**src/rtl/logevt_wr.sv**
```systemverilog
// logevt_wr: queues fixed-size hardware event records and writes each one into
// the next log buffer entry, sharing the buffer's slave bus with the CPU.
module logevt_wr #(
  parameter int NUM_ENTRIES = 32,
  parameter int EVQ_DEPTH   = 4
) (
  input  logic        clk,
  input  logic        rst,
  input  logic        evt_stb,
  input  logic [63:0] evt_data,
  output logic        evt_ready,
  output logic [7:0]  drop_cnt,
  output logic        busy,
  input  logic        cpu_stb,
  input  logic        cpu_we,
  input  logic        cpu_addr,
  input  logic [15:0] cpu_data_in,
  output logic [31:0] cpu_data_out,
  output logic        cpu_ack,
  output logic        lb_stb,
  output logic        lb_we,
  output logic        lb_addr,
  output logic [15:0] lb_data_out,
  input  logic [31:0] lb_data_in,
  input  logic        lb_ack
);

  localparam int         AW      = (EVQ_DEPTH > 1) ? $clog2(EVQ_DEPTH) : 1;
  localparam logic [AW:0] DEPTH_C = (AW + 1)'(EVQ_DEPTH);
  localparam logic [7:0] IX_MASK = 8'(NUM_ENTRIES - 1);

  localparam logic [2:0] S_IDLE   = 3'd0;
  localparam logic [2:0] S_RD_IX  = 3'd1;
  localparam logic [2:0] S_WR_IX  = 3'd2;
  localparam logic [2:0] S_WR_B   = 3'd3;
  localparam logic [2:0] S_WR_FIN = 3'd4;

  logic [63:0]   fifo_q [EVQ_DEPTH];
  logic [AW-1:0] wp_q, rp_q;
  logic [AW:0]   cnt_q;
  logic [2:0]    state_q, state_d;
  logic [7:0]    p_q, p_d, g_q, g_d;
  logic [2:0]    k_q, k_d;
  logic [7:0]    drop_q;

  logic          fifo_full_s, push_s, pop_s, drop_s;
  logic [63:0]   head_s;
  logic [7:0]    head_byte_s, np_s, ng_s;

  assign fifo_full_s = (cnt_q == DEPTH_C);
  assign pop_s       = (state_q == S_WR_FIN);
  // A pop in the same cycle frees a slot, so a push on a full FIFO still lands.
  assign push_s      = evt_stb && (!fifo_full_s || pop_s);
  assign drop_s      = evt_stb && fifo_full_s && !pop_s;
  assign head_s      = fifo_q[rp_q];
  assign head_byte_s = head_s[{k_q, 3'b000} +: 8];
  assign np_s        = (p_q + 8'd1) & IX_MASK;
  assign ng_s        = (np_s == g_q) ? ((g_q + 8'd1) & IX_MASK) : g_q;

  assign evt_ready = !fifo_full_s;
  assign drop_cnt  = drop_q;
  assign busy      = (state_q != S_IDLE);

  // Bus mux and next-state logic for the writer sequence
  always_comb begin
    state_d      = state_q;
    p_d          = p_q;
    g_d          = g_q;
    k_d          = k_q;
    lb_stb       = 1'b0;
    lb_we        = 1'b0;
    lb_addr      = 1'b0;
    lb_data_out  = 16'h0000;
    cpu_ack      = 1'b0;
    cpu_data_out = 32'h0000_0000;
    case (state_q)
      S_IDLE: begin
        lb_stb       = cpu_stb;
        lb_we        = cpu_stb & cpu_we;
        lb_addr      = cpu_stb & cpu_addr;
        lb_data_out  = cpu_stb ? cpu_data_in : 16'h0000;
        cpu_ack      = lb_ack;
        cpu_data_out = cpu_stb ? lb_data_in : 32'h0000_0000;
        if ((cnt_q != '0) && !cpu_stb) begin
          state_d = S_RD_IX;
        end else begin
          state_d = S_IDLE;
        end
      end
      S_RD_IX: begin
        lb_stb  = 1'b1;
        lb_addr = 1'b1;
        p_d     = lb_data_in[15:8] & IX_MASK;
        g_d     = lb_data_in[7:0] & IX_MASK;
        state_d = S_WR_IX;
      end
      S_WR_IX: begin
        lb_stb      = 1'b1;
        lb_we       = 1'b1;
        lb_addr     = 1'b1;
        lb_data_out = {p_q, g_q};
        state_d     = S_WR_B;
      end
      S_WR_B: begin
        lb_stb      = 1'b1;
        lb_we       = 1'b1;
        lb_data_out = {8'h00, head_byte_s};
        if (k_q == 3'd7) begin
          k_d     = 3'd0;
          state_d = S_WR_FIN;
        end else begin
          k_d     = k_q + 3'd1;
          state_d = S_WR_B;
        end
      end
      S_WR_FIN: begin
        lb_stb      = 1'b1;
        lb_we       = 1'b1;
        lb_addr     = 1'b1;
        lb_data_out = {np_s, ng_s};
        state_d     = S_IDLE;
      end
      default: begin
        state_d = S_IDLE;
      end
    endcase
  end

  // Writer state, latched indices and byte counter
  always_ff @(posedge clk or posedge rst) begin
    if (rst) begin
      state_q <= S_IDLE;
      p_q     <= 8'd0;
      g_q     <= 8'd0;
      k_q     <= 3'd0;
    end else begin
      state_q <= state_d;
      p_q     <= p_d;
      g_q     <= g_d;
      k_q     <= k_d;
    end
  end

  // Event storage; contents are meaningless outside the occupied window
  always_ff @(posedge clk) begin
    if (push_s) begin
      fifo_q[wp_q] <= evt_data;
    end
  end

  // FIFO pointers, occupancy and saturating drop counter
  always_ff @(posedge clk or posedge rst) begin
    if (rst) begin
      wp_q   <= '0;
      rp_q   <= '0;
      cnt_q  <= '0;
      drop_q <= 8'd0;
    end else begin
      if (push_s) begin
        wp_q <= wp_q + 1'b1;
      end
      if (pop_s) begin
        rp_q <= rp_q + 1'b1;
      end
      case ({push_s, pop_s})
        2'b10:   cnt_q <= cnt_q + 1'b1;
        2'b01:   cnt_q <= cnt_q - 1'b1;
        default: cnt_q <= cnt_q;
      endcase
      if (drop_s && (drop_q != 8'hFF)) begin
        drop_q <= drop_q + 8'd1;
      end
    end
  end

endmodule

```
**config.mk**
```make
export PLATFORM = asap7
export DESIGN_NAME = logevt_wr
export DESIGN_NICKNAME = d
export VERILOG_FILES = /design/src/rtl/logevt_wr.sv
export SDC_FILE = /design/constraint.sdc
export NUM_CORES = 1
export LEC_CHECK = 0
export BUFFER_PORTS_ARGS = -buffer_cell BUFx4_ASAP7_75t_R
export CAP_MARGIN = 10
export CORE_MARGIN = 0.5
export CORE_UTILIZATION = 47
export CORNER = BC
export DETAILED_ROUTE_END_ITERATION = 7
export PLACE_DENSITY = 0.68
export REMOVE_ABC_BUFFERS = 1
export SYNTH_ARGS = -nofsm -noshare
export SYNTH_HDL_FRONTEND = slang
export SYNTH_SLANG_ARGS = --single-unit
```
**constraint.sdc**
```tcl
# times in ps, capacitances in fF
create_clock -name clk -period 290 [get_ports clk]
set_input_delay 58 -clock clk [delete_from_list [all_inputs] [get_ports clk]]
set_output_delay 58 -clock clk [all_outputs]
set_load 3 [all_outputs]
```
After elaboration in Yosys (flattened, before gate mapping)
Memories as Yosys holds them, arrays and structs flattened.
Index checks and enable logic that the tools add are counted.

cells by class
  equality and inequality tests = 10
  bitwise logic cells = 2
  reduce and logical (&&, ||, !) cells = 16
  shifts and indexed selects = 1
  $add $sub $neg = 8
  multiplexer cells = 16

operators by type and width
  cell                                                             number
  32-bit two-way mux                                               2
  16-bit one-hot mux with 4 select lines                           1
  64-bit by 7-bit indexed part select with 8-bit output            1
  16-bit two-way mux                                               1
  3-bit one-hot mux with 4 select lines                            1
  5-bit by 1-bit adder with 5-bit output, second input constant    2
  3-bit == test, second input constant                             3
  8-bit by 1-bit adder with 8-bit output, second input constant    1
  8-bit inequality test, second input constant                     1
  3-bit by 1-bit adder with 3-bit output, second input constant    2
  3-bit by 2-bit == test with 1-bit output, second input constant  2
  3-bit two-way mux                                                2
  1-bit one-hot mux with 2 select lines                            3
  3-bit one-hot mux with 2 select lines                            1
  3-bit nonzero test                                               2
  3-bit OR reduction                                               2
  5-bit == test                                                    1
  1-bit logical AND                                                5
  5-bit two-way mux                                                1
  2-bit by 1-bit adder with 2-bit output, second input constant    2
  1-bit two-way mux                                                4
  4-bit OR reduction                                               1
  3-bit by 1-bit == test with 1-bit output, second input constant  1
  1-bit logical NOT                                                3
  other kinds (7)                                                  8

word-level totals
  memories kept = 1
  bits in writable memories = 256
  register bits after elaboration = 31

memory list
  name    depth  width  read ports  clocked after memory_dff  wr ports  line  text
  fifo_q  4      64     1           0                         1         38    logic [63:0] fifo_q [EVQ_DEPTH];

Longest topological paths before layout
Gate-level depths: netlist of run 1.

  word-level depth = 6
  mapped depth = 9
  mapped depth without buffers = 7

Worst setup path before layout of run 1
Ideal clock, no wire load.

  path type = register to output
  start = register rp_q[0]
  end = output port lb_data_out[6]
  cell stages (with the launch flop) = 8
  data arrival time = 210.3 ps
  required time = 232.0 ps
  buffers on the path = 3
  slack = 21.7 ps
  path through = DFFASRHQNx1 -> BUFx6f -> BUFx4f -> BUFx3 -> OA211x2 -> OA21x2 -> OR5x1 -> OA211x2

on the way
  longest elaborated chain between the ends = 3

RTL lines
  element                                                line  text
  start, declared                                        39    logic [AW-1:0] wp_q, rp_q;
  start signal, assigned                                 163   rp_q <= rp_q + 1'b1;
  memory read 4 x 64 bit                                 --
  64-bit by 7-bit indexed part select with 8-bit output  56    assign head_byte_s = head_s[{k_q, 3'b000} +: 8];
  16-bit one-hot mux with 4 select lines                 76    case (state_q)
  end, declared                                          23    output logic [15:0] lb_data_out,

No other way between the ends.

Final worst setup path of run 1
  start = register rp_q[0]
  end = output port lb_data_out[5]

The elaborated chain is that of the path after synthesis.

==> results.json, run 1 <==
{
  "ctsRootBufferMaster": "BUFx4",
  "path_buf_inv": 4,
  "cts.clk_slew.worst_paths_ps": 12,
  "hold_viol_final": 0,
  "die-width_um": 22.0,
  "ys_async_sr_fraction_pct": 10.8,
  "intPower_mw": 5.98,
  "pin_count": 181,
  "critPathLaunchType": "register",
  "max_stage_delay_ps": 49,
  "power_mw": 9.05,
  "grt_pass1_wl_um": 7030,
  "antenna_cells": 0,
  "vias": 14800,
  "start_util_pct": 47.6,
  "syn_avg_cell_area_um2": 0.129,
  "yosys.area_share.xor_xnor_pct": 1.64,
  "min_path_type": "in -> reg",
  "grtUsageTotal_pct": 11.3,
  "clk_latency_ps": 72,
  "drtPass1Iterations": 4,
  "clock_power_share_pct": 13.2,
  "post-route-drc-count": 0,
  "grt_pass1_vias": 13400,
  "rsz0062_at_grt": "yes",
  "wl_m3_um": 2190,
  "synth_flop_cell": "DFFHQNx1",
  "chipHeight_um": 22.0,
  "status": "finished, violations left",
  "p_seq_share_pct": 39.0,
  "violations": "negative setup slack",
  "maxSlewHeadroom_pct": 59.6,
  "wl_per_cell_um": 2.26,
  "netlist_instances": 1603,
  "synth_comb_area_leader": "compound AO/OA/AOI/OAI gates",
  "max_freq_ghz": 2.72,
  "synth_top_area_share_pct": 36.0,
  "swShare_pct": 34.0,
  "power_leakage_nw": 164,
  "fp-row-count": 77,
  "crit_type": "reg -> out",
  "hpwl_um": 3050,
  "switchingPower_mw": 3.07,
  "core_area_um2": 436,
  "synth_warnings": 1,
  "dieArea_um2": 484,
  "cp_max_fo": 20,
  "cts_tree": "done",
  "fin_nets": 1982,
  "power_density_nw_per_um2": 36800,
  "viasPerCell": 7.25,
  "cp-end-kind": "primary output",
  "synth.yosys.seq_area_share_pct": 41.7,
  "fin_skew_ps": 5.01,
  "place_congestion": 0.572,
  "numPortBuffers": 180,
  "overflow": 0,
  "ys_types": 43,
  "wl_um": 4590,
  "comb_power_share_pct": 47.9,
  "synth_compound_area_share_pct": 24.3,
  "holdWs_ps": 6.40,
  "critPathRequiredTime_ps": 232,
  "synthesis.area_um2": 207,
  "synth.largest_area_cell": "DFFHQNx1",
  "post_dp_cell_area_um2": 229,
  "grt_max_degree": 38,
  "cts_buffer_depth": 3,
  "cts_sinks": 287,
  "crit_family": "compound AO/OA/AOI/OAI gates",
  "setup_viol": 45,
  "multiInputGateArea_um2": 103,
  "ir_worst_vdd_v": 0.00900,
  "cts_buffers": 35,
  "htree_levels": 2,
  "seq_area_um2": 86.4,
  "synth_area_leaders": "DFFHQNx1 36%, AO21x1 13%, NOR2x1 11%, DFFASRHQNx1 5.7%, OA211x2 5.6%",
  "crit_slowest_cell": "DFFASRHQNx1",
  "min_period_ps": 368,
  "route.m4.wl_um": 464,
  "synth_common_cells": "298 x AO21x1, 266 x NOR2x1, 256 x DFFHQNx1",
  "synth-simple-area-share_pct": 23.2,
  "synth_fa_ha_area_share_pct": 0,
  "first_iter_violations": 370,
  "drt-m2-wl_um": 1850,
  "num-fill-cells": 2246,
  "cp.arrival_ps": 310,
  "layout-drive-gt1-share_pct": 32.7,
  "maxCapViolCount": 0,
  "ant_nets": 0,
  "period_share_pct": 127,
  "ys_ff_latch": 287,
  "worstMarginPinSlew_ps": 129,
  "worst_slack_ps": -78.0,
  "path_cells": "BUFx6f -> BUFx12f -> BUFx12f -> NAND2x1 -> OA211x2 -> AO21x1 -> AO21x1 -> OR4x1 -> OA211x2 -> BUFx6f",
  "fin_area_um2": 246,
  "yosys.cell_count.top_type": "AO21x1",
  "area_delta_synth_final_pct": 18.7,
  "slew_viol_final": 0
}
[per-layer routing]
| metal | up-vias | global-route usage (%) | share of wire [%] |
|---|---|---|---|
| M1 | 5863 | - | - |
| M2 | 8032 | 27.6 | 40 |
| M3 | 768 | 22.6 | 48 |
| M4 | 104 | 2.84 | 10 |
| M5 | 0 | 2.16 | 2.0 |
| M6 | 0 | 0 | 0 |
| M7 | - | 0 | 0 |
[flip-flops by register name, indices dropped and copies added (netlist names)]
| signal | count |
|---|---|
| g_q | 5 |
| wp_q | 2 |
| cnt_q | 3 |
| p_q | 5 |
| state_q | 3 |
| k_q | 3 |
| drop_cnt | 8 |
| fifo_q | 256 |
| rp_q | 2 |
[power groups by stage]
stage	clock network, mW	logic (mW)	registers (mW)
finish	1.19	4.33	3.53
global route	1.25	4.52	3.57
CTS	1.20	4.29	3.53
detailed placement	0	4.09	3.57
global placement	0	4.07	3.57
floorplan	0	3.60	3.65
[area by class of cell]
cell class	count	share of cell area (%)
multi-input combinational	1062	41.9
timing repair inverter	2	0.0652
tap	154	1.82
clock inverter	1	0.0296
timing repair buffer	316	15.0
sequential	287	35.1
tie	31	0.551
clock buffer	56	3.20
inverter	128	2.36
[through the flow]
stage	worst slack, ps	TNS (ps)	utilization (%)	std cells
after floorplan	-426	-59296	-	1508
after global placement	-8.29	-53.5	52.6	1941
after detailed placement	-8.84	-56.4	52.6	1941
after CTS	-80.3	-1040	56.1	2032
after global routing	-87.5	-1524	56.5	2037
final	-78.0	-982	56.5	2037
[cell usage in the layout, fill, tap and decap left out, drive strengths merged, types with 24 or more instances in the layout]
cell type  netlist  final
OA211           99     99
BUF            125    372
OA21            43     43
OR3             24     24
DFFHQN         256    256
AND2            39     39
TIEHI            1     31
NOR2           267    267
AND3            60     60
INV            128    131
DFFASRHQN       31     31
NAND2          108    108
AO21           298    298
[worst register-to-register path: stages, from the launching register on]
cell         delay (ps)
DFFASRHQNx1          51
BUFx3                21
NAND2x2              12
NOR2x2               13
BUFx3                20
OA21x2               27
AND3x4               40
BUFx3                61
NOR2x1               11
AO21x1               12
[final timing paths]
check / startpoint / end / slack [ps] / cells after the start
setup / recovery: rp_q[0] / lb_data_out[5] / -78 / 10
hold / removal: lb_data_in[11] / p_q[3] / 6 / 2
max in group asynchronous: rst / k_q[2] / 246 / 3
min in group asynchronous: rst / drop_cnt[4] / 14 / 3
hold reg to reg: fifo_q[3][19] / fifo_q[3][19] / 49 / 2
setup reg to reg: state_q[1] / fifo_q[0][3] / 12 / 9
[cell families after synthesis]
logic type      count (synthesis)
simple gates                  540
compound gates                501
flops                         287
buf+inv                       253
xor+xnor                       21
other cells                     1
[timing repair]
item | 4_1_cts | 5_1_grt
hold buffers | 0 | 1
pin swaps | 44 | 18
resized for setup | 130 | 26
endpoints found under the hold margin | 0 | 1
endpoints found under the setup margin | 51 | 51
setup buffers | 23 | 4
cloned | 11 | 3
No activity file was read; power rests on OpenSTA's default activity.
==> run 2: changes to the inputs <==
--- a/config.mk
+++ b/config.mk
@@ -12,5 +12,5 @@
 export CORNER = BC
 export DETAILED_ROUTE_END_ITERATION = 7
-export PLACE_DENSITY = 0.68
+export PLACE_DENSITY = 0.71
 export REMOVE_ABC_BUFFERS = 1
 export SYNTH_ARGS = -nofsm -noshare
==> constraint.sdc (replaced) <==
# times in ps, capacitances in fF
create_clock -name clk -period 300 [get_ports clk]
set_input_delay 60 -clock clk [delete_from_list [all_inputs] [get_ports clk]]
set_output_delay 60 -clock clk [all_outputs]
set_load 2 [all_outputs]
==> run 2 against run 1 <==
The flow still finishes with violations (negative setup slack); power down 3.3%; cell count down 0.54%; non-clock buffer count down 15; combinational power down 5.3%; via count down 0.98%; worst hold slack better by 1.8 ps; register-to-register slack worse by 4 ps; sequential cell count unchanged; largest cell class unchanged.
==> results.json, run 2 (synthesis gave the netlist of run 1 again) <==
{
  "cp_max_fo": 7,
  "place_ws_ps": -3.89,
  "first_iter_violations": 267,
  "holdWs_ps": 8.20,
  "cts.clk_slew.worst_paths_ps": 13,
  "num-fill-cells": 2280,
  "worst_slack_ps": -69.5,
  "tns_ps": -529,
  "area_delta_synth_final_pct": 17.8,
  "placedCellCount": 1925,
  "critPathRequiredTime_ps": 240,
  "hold_buffers": 0,
  "hold_viol_final": 0,
  "grt_pass1_vias": 13400,
  "layout_common_cells": "298 x AO21x1, 264 x NOR2x1, 256 x DFFHQNx1",
  "max_freq_ghz": 2.71,
  "power_leakage_nw": 161,
  "clk_latency_ps": 72,
  "place_congestion": 0.565,
  "viasPerCell": 7.22,
  "grtUsageTotal_pct": 10.8,
  "crit_slowest_cell": "DFFASRHQNx1",
  "fin_nets": 1965,
  "status": "finished, violations left",
  "max_stage_delay_ps": 43,
  "cts_tree": "done",
  "path_cells": "BUFx6f -> BUFx12f -> BUFx12f -> NAND2x1 -> OA211x2 -> OR3x1 -> AND3x1 -> OR5x1 -> OA211x2 -> BUFx6f",
  "post-route-drc-count": 0,
  "grt_max_degree": 39,
  "cts_sinks": 287,
  "cts_buffers": 35,
  "htree_levels": 2,
  "maxSlewHeadroom_pct": 49.2,
  "drtPass1Iterations": 4,
  "dieArea_um2": 484,
  "min_path_type": "in -> reg",
  "min_period_ps": 370,
  "violations": "negative setup slack",
  "numPortBuffers": 180,
  "layout-drive-gt1-share_pct": 32.2,
  "vias": 14600,
  "wl_um": 4460,
  "cts_buffer_depth": 3,
  "pin_count": 181,
  "wl_per_cell_um": 2.20,
  "overflow": 0,
  "start_util_pct": 47.6,
  "largest_reg_flops": 256,
  "maxCapViolCount": 0,
  "rsz0062_at_grt": "yes",
  "core_area_um2": 436,
  "hpwl_um": 3060,
  "fin_skew_ps": 5.82,
  "fp-row-count": 77,
  "layout.cells.non_filler": 2026,
  "period_share_pct": 123,
  "ctsRootBufferMaster": "BUFx4",
  "cp-end-kind": "primary output",
  "grt_pass1_wl_um": 6810,
  "crit_type": "reg -> out",
  "setup_viol": 8,
  "ir_worst_vdd_v": 0.0102,
  "power_density_nw_per_um2": 35900,
  "die-width_um": 22.0,
  "mostFrequentLayoutCell": "AO21x1",
  "ant_nets": 0,
  "worstMarginPinSlew_ps": 162,
  "slew_viol_final": 0,
  "largest_register": "fifo_q",
  "antenna_cells": 0,
  "utilization_pct": 56.1,
  "cp.arrival_ps": 310,
  "chipHeight_um": 22.0,
  "critPathLaunchType": "register"
}
[run 2: cell count changes in the layout (fill, tap and decap cells not counted), sizes merged]
cell / delta
INV: -2
BUF: -9
[run 2: per-layer routing]
| layer | wire [µm] | vias to the layer above | share of wire (%) | track usage (%) |
|---|---|---|---|---|
| M1 | - | 5834 | - | - |
| M2 | 1770 | 7930 | 40 | 26.1 |
| M3 | 2130 | 754 | 48 | 21.8 |
| M4 | 431 | 105 | 9.7 | 2.24 |
| M5 | 132 | 0 | 3.0 | 2.43 |
| M6 | 0 | 0 | 0 | 0 |
| M7 | 0 | - | 0 | 0 |
[run 2: area by class of cell]
class                   instances  area (µm²)  share of cell area (%)
clock buffers                  62        8.89                    3.64
clock inverters                 1      0.0729                  0.0298
inverters                     128        5.72                    2.34
multi-input cells            1062         103                    42.2
flip-flops and latches        287        86.4                    35.4
well taps                     154        4.49                    1.84
tie cells                      31        1.36                   0.555
repair buffers                301        34.3                    14.0
[run 2: worst max-delay path: cells and delay by family, from the launching register on]
kind                   cells  cell delay, ps
buffers and inverters      4              64
AO/OA/AOI/OAI              2              54
flip-flops                 1              43
AND/OR/NAND/NOR            4              68
[run 2: final timing paths]
path / end / from / slack (ps) / depth (start not counted)
setup / recovery: lb_data_out[7] / rp_q[0] / -70 / 10
setup reg to reg: fifo_q[0][29] / state_q[0] / 8 / 9
hold reg to reg: fifo_q[0][9] / fifo_q[0][9] / 49 / 2
max in group asynchronous: g_q[1] / rst / 257 / 3
min in group asynchronous: cnt_q[0] / rst / 20 / 3
hold / removal: p_q[3] / lb_data_in[11] / 8 / 2
[run 2: what timing repair did]
action / in CTS / in global routing
gates cloned: 1 / 9
setup buffers: 11 / 18
gates resized for setup: 12 / 60
pin swaps: 3 / 19
setup endpoints to repair: 50 / 12
[run 2: through the flow]
stage / instance area, µm² / total power, mW
floorplan: 195 / 6.99
global placement: 228 / 7.31
detailed placement: 228 / 7.34
CTS: 238 / 8.60
global route: 244 / 9.04
finish: 244 / 8.76
[run 2: report_power, final]
group | internal, mW | leakage, nW | switching [mW] | total, mW
Combinational | 2.31 | 110 | 1.79 | 4.10
Clock | 0.720 | 7.42 | 0.523 | 1.24
Sequential | 2.80 | 43.4 | 0.617 | 3.42
==> run 3: changes to the inputs <==
Settings changed: CAP_MARGIN 10 to 15, PLACE_DENSITY 0.71 to 0.68, SETUP_SLACK_MARGIN set to 40.0.
Clock period 300 ps to 408 ps, I/O delays scaled along.
==> run 3 against run 2 <==
The run now ends clean; register-to-register slack better by 100 ps; sequential share of layout area is 1.0 points higher; power is 28% lower; sequential cell count stayed put; worst hold slack improved by 21 ps; critical path depth fell by 2; die area did not move; largest power group unchanged.
==> results.json, run 3 (synthesis gave the netlist of run 1 again) <==
{
  "status": "complete, no violations",
  "wl_per_cell_um": 2.33,
  "pin_count": 181,
  "min_period_ps": 401,
  "cts.clk_slew.worst_paths_ps": 12,
  "critPathLaunchType": "register",
  "period_share_pct": 98.3,
  "ir_worst_vdd_v": 0.00611,
  "min_path_type": "in -> reg",
  "critPathRequiredTime_ps": 326,
  "layout_common_cells": "298 x AO21x1, 264 x NOR2x1, 256 x DFFHQNx1",
  "place_ws_ps": 54.1,
  "cts_tree": "done",
  "wl_um": 4610,
  "die-width_um": 22.0,
  "numPortBuffers": 180,
  "fp-row-count": 77,
  "layout-drive-gt1-share_pct": 30.3,
  "crit_type": "reg -> out",
  "viasPerCell": 7.37,
  "ctsRootBufferMaster": "BUFx4",
  "grt_max_degree": 55,
  "worstMarginPinSlew_ps": 217,
  "fin_nets": 1919,
  "drtPass1Iterations": 4,
  "holdWs_ps": 28.9,
  "grtUsageTotal_pct": 11.3,
  "rsz0062_at_grt": "yes",
  "grt_pass1_wl_um": 7000,
  "cts_buffers": 35,
  "power_density_nw_per_um2": 26500,
  "mostFrequentLayoutCell": "AO21x1",
  "post_dp_cell_area_um2": 223,
  "largest_register": "fifo_q",
  "antenna_cells": 0,
  "power_mw": 6.29,
  "power_leakage_nw": 152,
  "area_delta_synth_final_pct": 14.5,
  "vias": 14600,
  "maxCapViolCount": 0,
  "chipHeight_um": 22.0,
  "max_freq_ghz": 2.49,
  "slew_viol_final": 0,
  "start_util_pct": 47.6,
  "hold_viol_final": 0,
  "maxSlewHeadroom_pct": 32.3,
  "post-route-drc-count": 0,
  "cp-end-kind": "primary output",
  "fin_area_um2": 237,
  "core_area_um2": 436,
  "place_congestion": 0.546,
  "worst_slack_ps": 6.78,
  "grt_pass1_vias": 13100,
  "htree_levels": 2,
  "setup_viol": 0,
  "cts_buffer_depth": 3,
  "cp.arrival_ps": 320,
  "clk_latency_ps": 72,
  "overflow": 0,
  "cp_max_fo": 15,
  "dieArea_um2": 484,
  "ant_nets": 0,
  "first_iter_violations": 436,
  "largest_reg_flops": 256,
  "hpwl_um": 2860,
  "fin_skew_ps": 4.27,
  "cts_sinks": 287
}
run 3: final timing paths:
kind,startpoint,end,slack (ps),cells after the start
hold reg to reg,fifo_q[0][1],fifo_q[0][1],49,2
hold / removal,lb_data_in[11],p_q[3],29,2
setup / recovery,rp_q[1],lb_data_out[5],7,8
max in group asynchronous,rst,k_q[2],304,2
min in group asynchronous,rst,drop_cnt[6],65,2
setup reg to reg,state_q[1],fifo_q[3][4],110,8
run 3: layer usage:
metal | wire length (µm) | GRT usage [%] | up-vias
M1 | - | - | 5739
M2 | 1830 | 27.7 | 7916
M3 | 2150 | 22.6 | 791
M4 | 501 | 2.74 | 116
M5 | 128 | 2.35 | 0
M6 | 0 | 0 | 0
M7 | 0 | 0 | -
run 3: where the power goes:
| group | internal, mW | switching, mW |
|---|---|---|
| Combinational | 1.62 | 1.30 |
| Sequential | 2.06 | 0.452 |
| Clock | 0.471 | 0.390 |
run 3: critical path, stage by stage (launching register included):
cell,delay [ps]
DFFASRHQNx1,46
BUFx6f,21
BUFx24,21
OA211x2,34
OR3x1,21
AND3x1,13
OR5x1,30
OA211x2,29
BUFx4,20
run 3: metrics by stage:
| step | utilization (%) | setup TNS [ps] | std cells |
|---|---|---|---|
| after floorplan | - | -27957 | 1508 |
| after global placement | 51.1 | 0 | 1878 |
| after detailed placement | 51.1 | 0 | 1878 |
| after CTS | 54.3 | 0 | 1972 |
| after global routing | 54.5 | -8.79 | 1977 |
| final | 54.5 | 0 | 1977 |
run 3: what timing repair did:
item / in CTS / in global routing
gates resized for setup: 38 / 5
endpoints found under the hold margin: 0 / 0
pin swaps: 11 / 6
gates cloned: 8 / 2
hold buffers: 0 / 0
setup buffers: 26 / 3
endpoints found under the setup margin: 45 / 9
run 3: cell type report:
cell class | count | area (µm²)
tie cells | 31 | 1.36
flip-flops and latches | 287 | 86.4
fillers | 2310 | 198
repair inverters | 1 | 0.0875
well taps | 154 | 4.49
clock inverters | 4 | 0.539
repair buffers | 254 | 28.2
multi-input cells | 1062 | 103
clock buffers | 56 | 7.83
inverters | 128 | 5.79
